Note: the PDK is modified. The flow below ran on ASAP7 with modified .lib files, in which the cells' delays, pin capacitances and power were randomly rescaled. The results are therefore not those of the original ASAP7. The other PDK files (.lef, .gds, wire RC) are unchanged.

`config.mk`:
```
export PLATFORM = asap7
export DESIGN_NAME = program_loader
export DESIGN_NICKNAME = d
export VERILOG_FILES = /design/src/rtl/program_loader.sv
export SDC_FILE = /design/constraint.sdc
export NUM_CORES = 1
export LEC_CHECK = 0
export BC_NLDM_LIB_FILES = /design/modified/asap7sc7p5t_AO_RVT_FF_nldm_211120.lib /design/modified/asap7sc7p5t_INVBUF_RVT_FF_nldm_220122.lib /design/modified/asap7sc7p5t_OA_RVT_FF_nldm_211120.lib /design/modified/asap7sc7p5t_SIMPLE_RVT_FF_nldm_211120.lib /design/modified/asap7sc7p5t_SEQ_RVT_FF_nldm_220123.lib
export BUFFER_PORTS_ARGS = -buffer_cell BUFx2_ASAP7_75t_R
export CORE_MARGIN = 2
export CORE_UTILIZATION = 45
export CORNER = BC
export CTS_CLUSTER_DIAMETER = 10
export DETAILED_ROUTE_END_ITERATION = 16
export PLACE_DENSITY = 0.76
export SYNTH_ARGS = -nofsm -noshare
export SYNTH_HDL_FRONTEND = slang
export SYNTH_SLANG_ARGS = --single-unit
```
`constraint.sdc`:
```
# times in ps, capacitances in fF
create_clock -name clk -period 440 [get_ports clk]
set_input_delay 44 -clock clk [delete_from_list [all_inputs] [get_ports clk]]
set_output_delay 44 -clock clk [all_outputs]
set_load 1 [all_outputs]
```
`src/rtl/program_loader.sv`:
```
// program_loader: streams bytes from a valid/ready source into program memory.
// Optional trailing checksum byte when PROGRAM_LOADER_CHECKSUM_EN is defined.
module program_loader #(
  parameter int ADDR_W = 12,
  parameter int DATA_W = 8
) (
  input  logic              clk,
  input  logic              reset,
  input  logic              start,
  input  logic [ADDR_W-1:0] start_addr,
  input  logic [ADDR_W-1:0] len,
  input  logic              in_valid,
  input  logic [DATA_W-1:0] in_data,
  output logic              in_ready,
  output logic              mem_we,
  output logic [ADDR_W-1:0] mem_addr,
  output logic [DATA_W-1:0] mem_data,
  output logic              cpu_hold,
  output logic              busy,
  output logic              done,
  output logic              error
);

  localparam logic [ADDR_W-1:0] A_ONE =
    {{(ADDR_W-1){1'b0}}, 1'b1};

  typedef enum logic [1:0] {
    IDLE  = 2'd0,
    LOAD  = 2'd1,
`ifdef PROGRAM_LOADER_CHECKSUM_EN
    CHECK = 2'd3,
`endif
    DONE  = 2'd2
  } state_t;

  state_t state;
  state_t next_state;

  logic [ADDR_W-1:0] addr_q;
  logic [ADDR_W-1:0] count_q;
  logic [ADDR_W-1:0] len_q;

  logic load_take;
  logic load_last;
  logic kick;

  logic ready_d;
  logic hold_d;
  logic busy_d;
  logic done_d;

  // in_ready is registered and only high in LOAD/CHECK,
  // so it qualifies every transfer.
  assign kick      = (state == IDLE) && start;
  assign load_take = (state == LOAD) && in_valid && in_ready;
  assign load_last = load_take &&
                     (count_q == (len_q - A_ONE));

`ifdef PROGRAM_LOADER_CHECKSUM_EN
  logic [DATA_W-1:0] sum_q;
  logic [DATA_W-1:0] sum_next;
  logic              chk_take;
  logic              chk_ok;

  assign chk_take = (state == CHECK) && in_valid && in_ready;
  assign sum_next = sum_q + in_data;
  assign chk_ok   = (sum_next == '0);
`endif

  // State register
  always_ff @(posedge clk or negedge reset) begin
    if (!reset) begin
      state <= IDLE;
    end else begin
      state <= next_state;
    end
  end

  // Next-state decode
  always_comb begin
    next_state = state;
    unique case (state)
      IDLE: begin
        if (start) begin
`ifdef PROGRAM_LOADER_CHECKSUM_EN
          next_state = (len == '0) ? CHECK : LOAD;
`else
          next_state = (len == '0) ? DONE : LOAD;
`endif
        end
      end
      LOAD: begin
        if (load_last) begin
`ifdef PROGRAM_LOADER_CHECKSUM_EN
          next_state = CHECK;
`else
          next_state = DONE;
`endif
        end
      end
`ifdef PROGRAM_LOADER_CHECKSUM_EN
      CHECK: begin
        if (chk_take) begin
          next_state = chk_ok ? DONE : IDLE;
        end
      end
`endif
      DONE: begin
        next_state = IDLE;
      end
      default: begin
        next_state = IDLE;
      end
    endcase
  end

  // Output decode from the upcoming state; registered below
  always_comb begin
    ready_d = (next_state == LOAD);
`ifdef PROGRAM_LOADER_CHECKSUM_EN
    ready_d = ready_d || (next_state == CHECK);
`endif
    hold_d = ready_d;
    busy_d = (next_state != IDLE);
    done_d = (next_state == DONE);
  end

  // Registered control outputs and write strobe
  always_ff @(posedge clk or negedge reset) begin
    if (!reset) begin
      in_ready <= 1'b0;
      cpu_hold <= 1'b0;
      busy     <= 1'b0;
      done     <= 1'b0;
      mem_we   <= 1'b0;
    end else begin
      in_ready <= ready_d;
      cpu_hold <= hold_d;
      busy     <= busy_d;
      done     <= done_d;
      mem_we   <= load_take;
    end
  end

  // Address/count/length bookkeeping and write port data
  always_ff @(posedge clk or negedge reset) begin
    if (!reset) begin
      addr_q   <= '0;
      count_q  <= '0;
      len_q    <= '0;
      mem_addr <= '0;
      mem_data <= '0;
    end else if (kick) begin
      addr_q  <= start_addr;
      count_q <= '0;
      len_q   <= len;
    end else if (load_take) begin
      addr_q   <= addr_q + A_ONE;
      count_q  <= count_q + A_ONE;
      mem_addr <= addr_q;
      mem_data <= in_data;
    end
  end

`ifdef PROGRAM_LOADER_CHECKSUM_EN
  // Running byte sum and sticky checksum error
  always_ff @(posedge clk or negedge reset) begin
    if (!reset) begin
      sum_q <= '0;
      error <= 1'b0;
    end else if (kick) begin
      sum_q <= '0;
      error <= 1'b0;
    end else if (load_take) begin
      sum_q <= sum_next;
    end else if (chk_take && !chk_ok) begin
      error <= 1'b1;
    end
  end
`else
  assign error = 1'b0;
`endif

endmodule
```
`asap7_excerpts/config.mk`:
```
# From asap7/config.mk (excerpt)
# A value set with ?= is a default, which the design's own settings replace.
export DONT_USE_CELLS          = *x1p*_ASAP7* *xp*_ASAP7*
export DONT_USE_CELLS          += SDF* ICG*
export IO_PLACER_H             ?= M4
export IO_PLACER_V             ?= M5
export MIN_ROUTING_LAYER       ?= M2
export MIN_CLK_ROUTING_LAYER   ?= M4
export MAX_ROUTING_LAYER       ?= M7
```
`asap7_excerpts/tech.lef`:
```
# From asap7/lef/asap7_tech_1x_201209.lef (excerpt)
LAYER M1
  TYPE ROUTING ;
  DIRECTION VERTICAL ;
  PITCH 0.036 ;
  WIDTH 0.018 ;
END M1
LAYER M2
  TYPE ROUTING ;
  DIRECTION HORIZONTAL ;
  WIDTH 0.018 ;
  PITCH 0.045 0.036 ;
END M2
LAYER M3
  TYPE ROUTING ;
  DIRECTION VERTICAL ;
  PITCH 0.036 ;
  WIDTH 0.018 ;
END M3
LAYER M4
  TYPE ROUTING ;
  DIRECTION HORIZONTAL ;
  PITCH 0.048 ;
  WIDTH 0.024 ;
END M4
LAYER M5
  TYPE ROUTING ;
  DIRECTION VERTICAL ;
  PITCH 0.048 ;
  WIDTH 0.024 ;
END M5
LAYER M6
  TYPE ROUTING ;
  DIRECTION HORIZONTAL ;
  PITCH 0.064 ;
  WIDTH 0.032 ;
END M6
LAYER M7
  TYPE ROUTING ;
  DIRECTION VERTICAL ;
  PITCH 0.064 ;
  WIDTH 0.032 ;
  TYPE ROUTING ;
  DIRECTION VERTICAL ;
END M7
# From asap7/lef/asap7sc7p5t_28_R_1x_220121a.lef (excerpt)
SITE asap7sc7p5t
  CLASS CORE ;
  SIZE 0.054 BY 0.270 ;
END asap7sc7p5t
```
`asap7_excerpts/setRC.tcl`:
```
# From asap7/setRC.tcl (excerpt)
# Resistance in kohm and capacitance in fF, per um of wire. Final timing uses extracted values instead.
set_layer_rc -layer M2 -resistance 4.62311E-02 -capacitance 1.84542E-01
set_layer_rc -layer M3 -resistance 3.63251E-02 -capacitance 1.53955E-01
set_layer_rc -layer M4 -resistance 2.03083E-02 -capacitance 1.89434E-01
set_layer_rc -layer M5 -resistance 1.93005E-02 -capacitance 1.71593E-01
set_layer_rc -layer M6 -resistance 1.18619E-02 -capacitance 1.76146E-01
set_layer_rc -layer M7 -resistance 1.25311E-02 -capacitance 1.47030E-01
set_wire_rc -signal -resistance 3.23151E-02 -capacitance 1.73323E-01
set_wire_rc -clock -resistance 5.13971E-02 -capacitance 1.44549E-01
```
`asap7_excerpts/modified/cells.lib`:
```
/* Modified .lib (not the original ASAP7 values) */
/* An excerpt, not the whole library; the values are the modified ones that the flow read. It holds,
   for a selection of cell families, the type with the most instances after synthesis. It also
   covers part of the worst setup path after layout. Delay tables are given for some arcs of that
   path, cut to the rows and columns near its slews and loads. The other tables are samples, cut to
   their first index points. All files have the units and conditions of the first. Everything else
   is left out. */
/* /design/modified/asap7sc7p5t_AO_RVT_FF_nldm_211120.lib (modified) */
library (asap7sc7p5t_AO_RVT_FF_nldm_211120) {
  delay_model : table_lookup;
  capacitive_load_unit (1,ff);
  leakage_power_unit : "1pW";
  time_unit : "1ps";
  voltage_unit : "1V";
  nom_voltage : 0.77;
  lu_table_template (delay_template_7x7_x1) {
    variable_1 : input_net_transition;
    variable_2 : total_output_net_capacitance;
  }
  power_lut_template (power_template_7x7_x1) {
    variable_1 : input_transition_time;
    variable_2 : total_output_net_capacitance;
  }
  cell (AO21x1_ASAP7_75t_R) {
    area : 0.08748;
    leakage_power () {
      value : 100.879;
    }
    pin (Y) {
      direction : output;
      function : "(A1 * A2) + (B)";
      timing () {
        related_pin : "A1";
        timing_sense : positive_unate;
        timing_type : combinational;
        cell_rise (delay_template_7x7_x1) {
          index_1 ("5, 10");
          index_2 ("0.72, 1.44");
          values ( \
            "12.9208, 15.3044", \
            "13.8408, 16.2283" \
          );
        }
      }
      internal_power () {
        related_pin : "B";
        when : "(!A1 * !A2)";
        rise_power (power_template_7x7_x1) {
          index_1 ("5, 10, 20");
          index_2 ("0.72, 1.44, 2.88");
          values ( \
            "0.137019, 0.143465, 0.149056", \
            "0.13044, 0.135744, 0.14153", \
            "0.126588, 0.131396, 0.137507" \
          );
        }
      }
    }
    pin (A1) {
      direction : input;
      capacitance : 0.576607;
    }
    pin (A2) {
      direction : input;
      capacitance : 0.589781;
    }
    pin (B) {
      direction : input;
      capacitance : 0.590051;
    }
  }
}
/* /design/modified/asap7sc7p5t_INVBUF_RVT_FF_nldm_220122.lib (modified) */
library (asap7sc7p5t_INVBUF_RVT_FF_nldm_211120) {
  lu_table_template (delay_template_7x7_x1) {
    variable_1 : input_net_transition;
    variable_2 : total_output_net_capacitance;
  }
  cell (BUFx2_ASAP7_75t_R) {
    area : 0.0729;
    leakage_power () {
      value : 76.5412;
    }
    pin (Y) {
      direction : output;
      function : "A";
      timing () {
        related_pin : "A";
        timing_sense : positive_unate;
        timing_type : combinational;
        cell_rise (delay_template_7x7_x1) {
          index_1 ("5, 10, 20");
          index_2 ("1.44, 2.88");
          values ( \
            "15.9129, 18.7808", \
            "17.825, 20.6856", \
            "21.2135, 24.0562" \
          );
        }
      }
    }
    pin (A) {
      direction : input;
      capacitance : 0.455863;
    }
  }
  cell (INVx1_ASAP7_75t_R) {
    area : 0.04374;
    leakage_power () {
      value : 25.1145;
    }
    pin (Y) {
      direction : output;
      function : "!A";
      timing () {
        related_pin : "A";
        timing_sense : negative_unate;
        timing_type : combinational;
        cell_rise (delay_template_7x7_x1) {
          index_1 ("5, 10");
          index_2 ("0.72, 1.44, 2.88");
          values ( \
            "4.01549, 5.54232, 8.53211", \
            "5.15819, 6.84248, 9.8188" \
          );
        }
      }
    }
    pin (A) {
      direction : input;
      capacitance : 0.772599;
    }
  }
}
/* /design/modified/asap7sc7p5t_OA_RVT_FF_nldm_211120.lib (modified) */
library (asap7sc7p5t_OA_RVT_FF_nldm_211120) {
  lu_table_template (delay_template_7x7_x1) {
    variable_1 : input_net_transition;
    variable_2 : total_output_net_capacitance;
  }
  cell (OA21x2_ASAP7_75t_R) {
    area : 0.10206;
    leakage_power () {
      value : 112.473;
    }
    pin (Y) {
      direction : output;
      function : "(A1 * B) + (A2 * B)";
      timing () {
        related_pin : "A1";
        timing_sense : positive_unate;
        timing_type : combinational;
        cell_rise (delay_template_7x7_x1) {
          index_1 ("5, 10, 20");
          index_2 ("1.44, 2.88");
          values ( \
            "13.0975, 15.2166", \
            "14.3213, 16.441", \
            "16.6677, 18.7656" \
          );
        }
      }
    }
    pin (A1) {
      direction : input;
      capacitance : 0.735845;
    }
    pin (A2) {
      direction : input;
      capacitance : 0.771703;
    }
    pin (B) {
      direction : input;
      capacitance : 0.757222;
    }
  }
}
/* /design/modified/asap7sc7p5t_SIMPLE_RVT_FF_nldm_211120.lib (modified) */
library (asap7sc7p5t_SIMPLE_RVT_FF_nldm_250407) {
  lu_table_template (delay_template_7x7) {
    variable_1 : input_net_transition;
    variable_2 : total_output_net_capacitance;
  }
  power_lut_template (power_template_7x7) {
    variable_1 : input_transition_time;
    variable_2 : total_output_net_capacitance;
  }
  cell (AND2x2_ASAP7_75t_R) {
    area : 0.08748;
    cell_leakage_power : 88.6478;
    leakage_power () {
      value : 88.6478;
    }
    pin (Y) {
      direction : output;
      function : "(A * B)";
      internal_power () {
        related_pin : "B";
        rise_power (power_template_7x7) {
          index_1 ("5, 10");
          index_2 ("1.44, 2.88, 5.76");
          values ( \
            "1.04523, 1.08013, 1.11373", \
            "1.02942, 1.05993, 1.09693" \
          );
        }
      }
    }
    pin (A) {
      direction : input;
      capacitance : 0.446766;
    }
    pin (B) {
      direction : input;
      capacitance : 0.455839;
    }
  }
  cell (AND3x2_ASAP7_75t_R) {
    area : 0.10206;
    pin (Y) {
      direction : output;
      function : "(A * B * C)";
      timing () {
        related_pin : "C";
        timing_sense : positive_unate;
        timing_type : combinational;
        cell_fall (delay_template_7x7) {
          index_1 ("5, 10, 20");
          index_2 ("1.44, 2.88, 5.76");
          values ( \
            "9.58767, 11.1498, 13.8577", \
            "10.8395, 12.4021, 15.1147", \
            "13.1739, 14.7385, 17.4614" \
          );
        }
      }
    }
    pin (A) {
      direction : input;
      capacitance : 0.51676;
    }
    pin (B) {
      direction : input;
      capacitance : 0.483745;
    }
    pin (C) {
      direction : input;
      capacitance : 0.509959;
    }
  }
  cell (NAND2x1_ASAP7_75t_R) {
    area : 0.08748;
    cell_leakage_power : 61.3392;
    leakage_power () {
      value : 61.3392;
    }
    pin (Y) {
      direction : output;
      function : "(!A) + (!B)";
      timing () {
        related_pin : "A";
        timing_sense : negative_unate;
        timing_type : combinational;
        cell_rise (delay_template_7x7) {
          index_1 ("5, 10, 20");
          index_2 ("0.72, 1.44");
          values ( \
            "9.69368, 12.1965", \
            "11.7425, 14.2603", \
            "15.3679, 18.3636" \
          );
        }
      }
    }
    pin (A) {
      direction : input;
      capacitance : 0.981872;
    }
    pin (B) {
      direction : input;
      capacitance : 0.9833;
    }
  }
  cell (NOR2x1_ASAP7_75t_R) {
    area : 0.08748;
    cell_leakage_power : 58.7173;
    leakage_power () {
      value : 58.7173;
    }
    pin (Y) {
      direction : output;
      function : "(!A * !B)";
      timing () {
        related_pin : "A";
        timing_sense : negative_unate;
        timing_type : combinational;
        cell_rise (delay_template_7x7) {
          index_1 ("5, 10");
          index_2 ("0.72, 1.44, 2.88");
          values ( \
            "8.58054, 10.9695, 15.642", \
            "10.1218, 12.587, 17.2829" \
          );
        }
      }
    }
    pin (A) {
      direction : input;
      capacitance : 1.18749;
    }
    pin (B) {
      direction : input;
      capacitance : 1.20357;
    }
  }
  cell (OR2x2_ASAP7_75t_R) {
    area : 0.08748;
    pin (Y) {
      direction : output;
      function : "(A) + (B)";
      timing () {
        related_pin : "B";
        timing_sense : positive_unate;
        timing_type : combinational;
        cell_fall (delay_template_7x7) {
          index_1 ("20, 40");
          index_2 ("1.44, 2.88");
          values ( \
            "26.5535, 29.674", \
            "32.4554, 35.6897" \
          );
        }
      }
    }
    pin (A) {
      direction : input;
      capacitance : 0.57986;
    }
    pin (B) {
      direction : input;
      capacitance : 0.577762;
    }
  }
  cell (OR3x1_ASAP7_75t_R) {
    area : 0.08748;
    cell_leakage_power : 96.8329;
    leakage_power () {
      value : 96.8329;
    }
    pin (Y) {
      direction : output;
      function : "(A) + (B) + (C)";
      timing () {
        related_pin : "A";
        timing_sense : positive_unate;
        timing_type : combinational;
        cell_fall (delay_template_7x7) {
          index_1 ("20, 40, 80");
          index_2 ("0.72, 1.44");
          values ( \
            "28.2611, 31.5286", \
            "33.9625, 37.3408", \
            "42.4396, 45.8862" \
          );
        }
      }
    }
    pin (A) {
      direction : input;
      capacitance : 0.660232;
    }
    pin (B) {
      direction : input;
      capacitance : 0.619319;
    }
    pin (C) {
      direction : input;
      capacitance : 0.652731;
    }
  }
  cell (OR4x1_ASAP7_75t_R) {
    area : 0.10206;
    pin (Y) {
      direction : output;
      function : "(A) + (B) + (C) + (D)";
      timing () {
        related_pin : "D";
        timing_sense : positive_unate;
        timing_type : combinational;
        cell_fall (delay_template_7x7) {
          index_1 ("5, 10, 20, 40");
          index_2 ("0.72, 1.44, 2.88");
          values ( \
            "32.6111, 36.2945, 42.3195", \
            "33.6287, 37.3094, 43.328", \
            "35.5566, 39.2475, 45.2658", \
            "38.5987, 42.3679, 48.473" \
          );
        }
      }
    }
    pin (A) {
      direction : input;
      capacitance : 0.663499;
    }
    pin (B) {
      direction : input;
      capacitance : 0.619781;
    }
    pin (C) {
      direction : input;
      capacitance : 0.618457;
    }
    pin (D) {
      direction : input;
      capacitance : 0.636747;
    }
  }
  cell (OR5x1_ASAP7_75t_R) {
    area : 0.11664;
    pin (Y) {
      direction : output;
      function : "(A) + (B) + (C) + (D) + (E)";
      timing () {
        related_pin : "E";
        timing_sense : positive_unate;
        timing_type : combinational;
        cell_fall (delay_template_7x7) {
          index_1 ("10, 20, 40");
          index_2 ("0.72, 1.44, 2.88, 5.76");
          values ( \
            "41.4002, 45.4542, 52.0622, 62.9352", \
            "43.2618, 47.319, 53.9178, 64.7745", \
            "46.3053, 50.3814, 56.987, 67.8842" \
          );
        }
      }
    }
    pin (A) {
      direction : input;
      capacitance : 0.573013;
    }
    pin (B) {
      direction : input;
      capacitance : 0.527703;
    }
    pin (C) {
      direction : input;
      capacitance : 0.525679;
    }
    pin (D) {
      direction : input;
      capacitance : 0.526089;
    }
    pin (E) {
      direction : input;
      capacitance : 0.567265;
    }
  }
  cell (TIEHIx1_ASAP7_75t_R) {
    area : 0.04374;
    cell_leakage_power : 1.27997;
    leakage_power () {
      value : 1.27997;
    }
    pin (H) {
      direction : output;
      function : "1";
    }
  }
  cell (XNOR2x2_ASAP7_75t_R) {
    area : 0.16038;
    cell_leakage_power : 180.607;
    leakage_power () {
      value : 180.607;
    }
    pin (Y) {
      direction : output;
      function : "(A * B) + (!A * !B)";
      timing () {
        related_pin : "A";
        timing_sense : non_unate;
        timing_type : combinational;
        cell_rise (delay_template_7x7) {
          index_1 ("5, 10, 20");
          index_2 ("1.44, 2.88, 5.76");
          values ( \
            "14.9294, 16.5619, 19.4929", \
            "15.7613, 17.3977, 20.3257", \
            "17.2173, 18.8516, 21.7872" \
          );
        }
      }
    }
    pin (A) {
      direction : input;
      capacitance : 0.85497;
    }
    pin (B) {
      direction : input;
      capacitance : 0.801329;
    }
  }
}
/* /design/modified/asap7sc7p5t_SEQ_RVT_FF_nldm_220123.lib (modified) */
library (asap7sc7p5t_SEQ_RVT_FF_nldm_220123) {
  lu_table_template (delay_template_7x7) {
    variable_1 : input_net_transition;
    variable_2 : total_output_net_capacitance;
  }
  power_lut_template (passive_power_template_7x1) {
    variable_1 : input_transition_time;
  }
  cell (DFFASRHQNx1_ASAP7_75t_R) {
    area : 0.37908;
    leakage_power () {
      value : 226.898;
    }
    pin (QN) {
      direction : output;
      function : "IQN";
      timing () {
        related_pin : "CLK";
        timing_sense : non_unate;
        timing_type : rising_edge;
        cell_fall (delay_template_7x7) {
          index_1 ("20, 40");
          index_2 ("5.76, 11.52");
          values ( \
            "46.1548, 57.9595", \
            "49.3053, 61.1172" \
          );
        }
      }
    }
    pin (CLK) {
      direction : input;
      capacitance : 0.513215;
      internal_power () {
        when : "(!D * !RESETN * !SETN * !QN)";
        rise_power (passive_power_template_7x1) {
          index_1 ("5, 10, 20");
          values ( \
            "0.638895, 0.629651, 0.620697" \
          );
        }
      }
    }
    pin (D) {
      direction : input;
      capacitance : 0.635898;
    }
    pin (RESETN) {
      direction : input;
      capacitance : 0.818967;
    }
    pin (SETN) {
      direction : input;
      capacitance : 1.18775;
    }
    ff (IQN,IQNN) {
      clear : "!SETN";
      clocked_on : "CLK";
      next_state : "!D";
      preset : "!RESETN";
    }
  }
}
```
Results with the modified .lib:
======== The excerpt's cells in the synthesized netlist ========
cells by type
  library cell                   number  area of all instances (um^2)
  DFFASRHQNx1                    60      22.745
  INVx1                          52      2.274
  AO21x1                         32      2.799
  AND2x2                         27      2.362
  BUFx2                          20      1.458
  NOR2x1                         13      1.137
  NAND2x1                        12      1.050
  OA21x2                         11      1.123
  OR3x1                          11      0.962
  XNOR2x2                        10      1.604
  OR2x2                          9       0.787
  OR4x1                          5       0.510
  OR5x1                          4       0.467
  AND3x2                         1       0.102
  TIEHIx1                        1       0.044
  types not in the excerpt (17)  68      8.369
  total                          336     47.793

======== Worst setup path after layout, arc by arc ========
With extracted wires. A load is pins plus wire; the timer also models wire resistance, so a delay can differ from the table's value at that load.
launch
  path type ............................... reg2reg
  launch clock arrival .................... 52.3 ps
arcs
  library cell  pins     edge in and out  wire delay to the input (ps)  slew at the input (ps)  fanout  load (fF)  cell delay (ps)  output arrival (ps)
  DFFASRHQNx1   CLK->QN  rise->fall       0.0                           24.9                    6       6.01       47.2             99.6
  OR3x1         A->Y     fall->fall       0.4                           32.7                    1       0.64       31.5             131.5
  OR5x1         E->Y     fall->fall       0.0                           10.8                    5       3.72       55.2             186.7
  OR5x1         E->Y     fall->fall       0.4                           35.6                    2       1.89       51.7             238.8
  OR2x2         B->Y     fall->fall       0.1                           23.3                    3       2.50       29.8             268.7
  OR4x1         D->Y     fall->fall       0.2                           14.1                    1       0.62       33.9             302.9
  AND3x2        C->Y     fall->fall       0.1                           12.2                    1       0.70       10.5             313.4
at the end point
  data arrival time ....................... 313.5 ps
  data required time ...................... 492.8 ps
  path slack .............................. 179.3 ps

Results with the modified .lib:
==> flow_metrics.tcl <==
set metrics [dict create \
    drive_gt1_share_pct 33.5 \
    reg2reg_to "count_q[11]" \
    cp.arrival_ps 313 \
    cap_violations 0 \
    use_m2_pct 12.2 \
    r2r-start "count_q[0]" \
    grt_pass1_wl_um 1510 \
    post_cts.repair.setup_buffers 0 \
    num_io_pins 62 \
    fin_skew_ps 4.55 \
    hold_path_class "primary input to register" \
    worstPathMaxFanout 6 \
    cp_common_cell "OR5x1" \
    grtUsagem3_pct 10.3 \
    r2r_cells 6 \
    wl_per_cell_um 1.80 \
    tns_ps 0 \
    die_y_um 14.3 \
    clkSinkCount 60 \
    ff_latch_area_um2 22.7 \
    multi_input_area_um2 20.8 \
    cts.clk_slew.worst_paths_ps 28 \
    fmax_ghz 3.84 \
    rsz0062_at_grt "false" \
    critPathTopFamily "simple AND/OR/NAND/NOR gates" \
    dr.pass1.iters 3 \
    finalWeightedCongestion 0.546 \
    peakVddDrop_v 0.00482 \
    p_leak_nw 31.4 \
    postCtsHoldBufs 0 \
    path_depth 6 \
    regToRegSetupSlack_ps 179 \
    row_count 37 \
    hold_depth 2 \
    synth.ff_latch_count 60 \
    crit_slowest_cell "OR5x1" \
    hold_viol 0 \
    start_kind "register" \
    wl_m4_um 101 \
    dpl.hpwl_um 700 \
    drtAntennaViolNets 0 \
    globalRoutem4Util_pct 2.88 \
    worst_slew_pin_slew_ps 266 \
    overflow 0 \
    critPathMaxStageDelay_ps 55 \
    worstHoldStart "len[5]" \
    period_minus_slack_ps 261 \
    insertion_delay_ps 54 \
    avgSynthCellArea_um2 0.142 \
    cts_tree "built" \
    wl_m2_um 343 \
    cts_buffers 9 \
    synthFlopType "DFFASRHQNx1" \
    initial_core_util_pct 46.9 \
    synth-async-reset-ratio_pct 100 \
    busiest_layer "M2" \
    root_buffer "BUFx2" \
    drv_slew 0 \
    crit_type "register to register" \
    track_usage_pct 5.60 \
    routed_wl_um 941 \
    required_ps 493 \
    power_density_nw_per_um2 14100 \
    final_nets 480 \
    area_growth_pct 18.2 \
    synth_cell_types 32 \
    h-tree-depth 3 \
    yosys_warnings 1 \
    dr_wl_m3_um 447 \
    synthCells 336 \
    port_buffers 60 \
    slew_headroom_pct 16.9 \
    setup_viol 0 \
    cts_buffer_depth 2 \
    drc 0 \
    grt_max_degree 61 \
    end_kind "register" \
    mappedNetlistArea_um2 47.8 \
    coreArea_um2 102 \
    grt_pass1_vias 3108 \
    layout_worst_path_cycle_share_pct 59.3 \
    dieArea_um2 205 \
    holdPathEnd "len_q[5]" \
    critPathBufInv 0 \
    vias_per_cell 6.45 \
    die-width_um 14.3 \
    vias 3368 \
    ys_seq_area_share_pct 47.6 \
    cts_resized 0 \
    drt_iter0_drc 133 \
    antennaDiodeCount 0 \
    num-fill-cells 565 \
    status "finished, final reports clean" \
    crit_chain "OR3x1, OR5x1, OR5x1, OR2x2, OR4x1, AND3x2" \
    holdWs_ps 7.57 \
]
==> cells by family (layout without fill, tap and decap cells) <==
| family | count (synthesis) | in the layout | share of synthesized area, % |
|---|---|---|---|
| xor gates and xnor gates | 20 | 20 | 6.71 |
| AOI/OAI and AO/OA | 70 | 70 | 15.6 |
| buffers and inverters | 75 | 128 | 8.66 |
| other | 2 | 61 | 0.183 |
| DFF | 60 | 60 | 47.6 |
| and+or+nand+nor | 109 | 109 | 21.2 |
==> registers in the layout, indices dropped and copies added (netlist names) <==
name and count:
done 1, busy 1, mem_we 1, mem_addr 12, len_q 12, state 1, addr_q 12, count_q 12
mem_data 8
==> final cells by class <==
type,count,share of cell area (%)
tap,74,3.82
sequential,60,40.2
clock inverter,1,0.103
multi-input combinational,199,36.8
inverter,52,4.02
tie,61,4.72
clock buffer,14,2.35
timing repair buffer,61,7.89
==> cell usage in the layout (no fill, tap or decap), drive strengths merged <==
master	Yosys	layout
AND2	27	27
AND3	15	15
AND4	7	7
AND5	2	2
AO21	32	32
AO221	5	5
AO222	4	4
AO32	2	2
AOI21	11	11
BUF	23	75
DFFASRHQN	60	60
INV	52	53
NAND2	12	12
NAND3	2	2
NOR2	13	13
NOR3	1	1
OA21	11	11
OA211	1	1
OAI21	3	3
OAI22	1	1
OR2	9	9
OR3	12	12
OR4	5	5
OR5	4	4
TIEHI	1	60
TIELO	1	1
XNOR2	10	10
XOR2	10	10
==> metrics by stage <==
| stage | utilization [%] | instances | power [mW] | area [µm²] | setup slack [ps] |
|---|---|---|---|---|---|
| 6_report | 55.4 | 522 | 0.797 | 56.5 | 179 |
| 5_1_grt | 55.4 | 522 | 0.818 | 56.5 | 172 |
| 4_1_cts | 55.4 | 522 | 0.799 | 56.5 | 179 |
| 3_5_place_dp | 54.1 | 507 | 0.664 | 55.1 | 177 |
| 3_3_place_gp | 54.1 | 507 | 0.661 | 55.1 | 180 |
| 2_1_floorplan | - | 395 | 0.643 | 50.4 | 190 |
==> synth_stat cells, drive strengths merged (2+ instances only) <==
master	n	area share, %
AO221	5	1.5
AND2	27	4.9
DFFASRHQN	60	48
INV	52	4.8
NOR2	13	2.4
AND3	15	2.8
OR5	4	0.98
XNOR2	10	3.4
XOR2	10	3.4
OA21	11	2.3
AO222	4	1.5
AO21	32	5.9
OR2	9	1.6
OR4	5	1.1
AND5	2	0.49
OAI21	3	0.73
BUF	23	3.9
AOI21	11	2.7
OR3	12	2.2
NAND2	12	2.2
AO32	2	0.49
AND4	7	1.5
NAND3	2	0.67
==> metal layers <==
| metal | vias up | part of all wire [%] |
|---|---|---|
| M6 | 0 | 0 |
| M3 | 182 | 48 |
| M4 | 48 | 11 |
| M1 | 1258 | - |
| M5 | 0 | 5.2 |
| M7 | - | 0 |
| M2 | 1880 | 36 |
==> worst max-delay path by stage <==
stage,from,to
2_1_floorplan,count_q[1],count_q[11]
3_3_place_gp,in_valid,addr_q[10]
3_5_place_dp,in_valid,addr_q[11]
4_1_cts,count_q[0],count_q[11]
5_1_grt,done,addr_q[1]
6_report,count_q[0],count_q[11]
==> report_power, final <==
group          switching [mW]  internal [mW]
clock                  0.0714         0.0707
combinational          0.0692          0.141
sequential             0.0441          0.400
total                   0.185          0.612
Power figures use the tool's default switching activity.
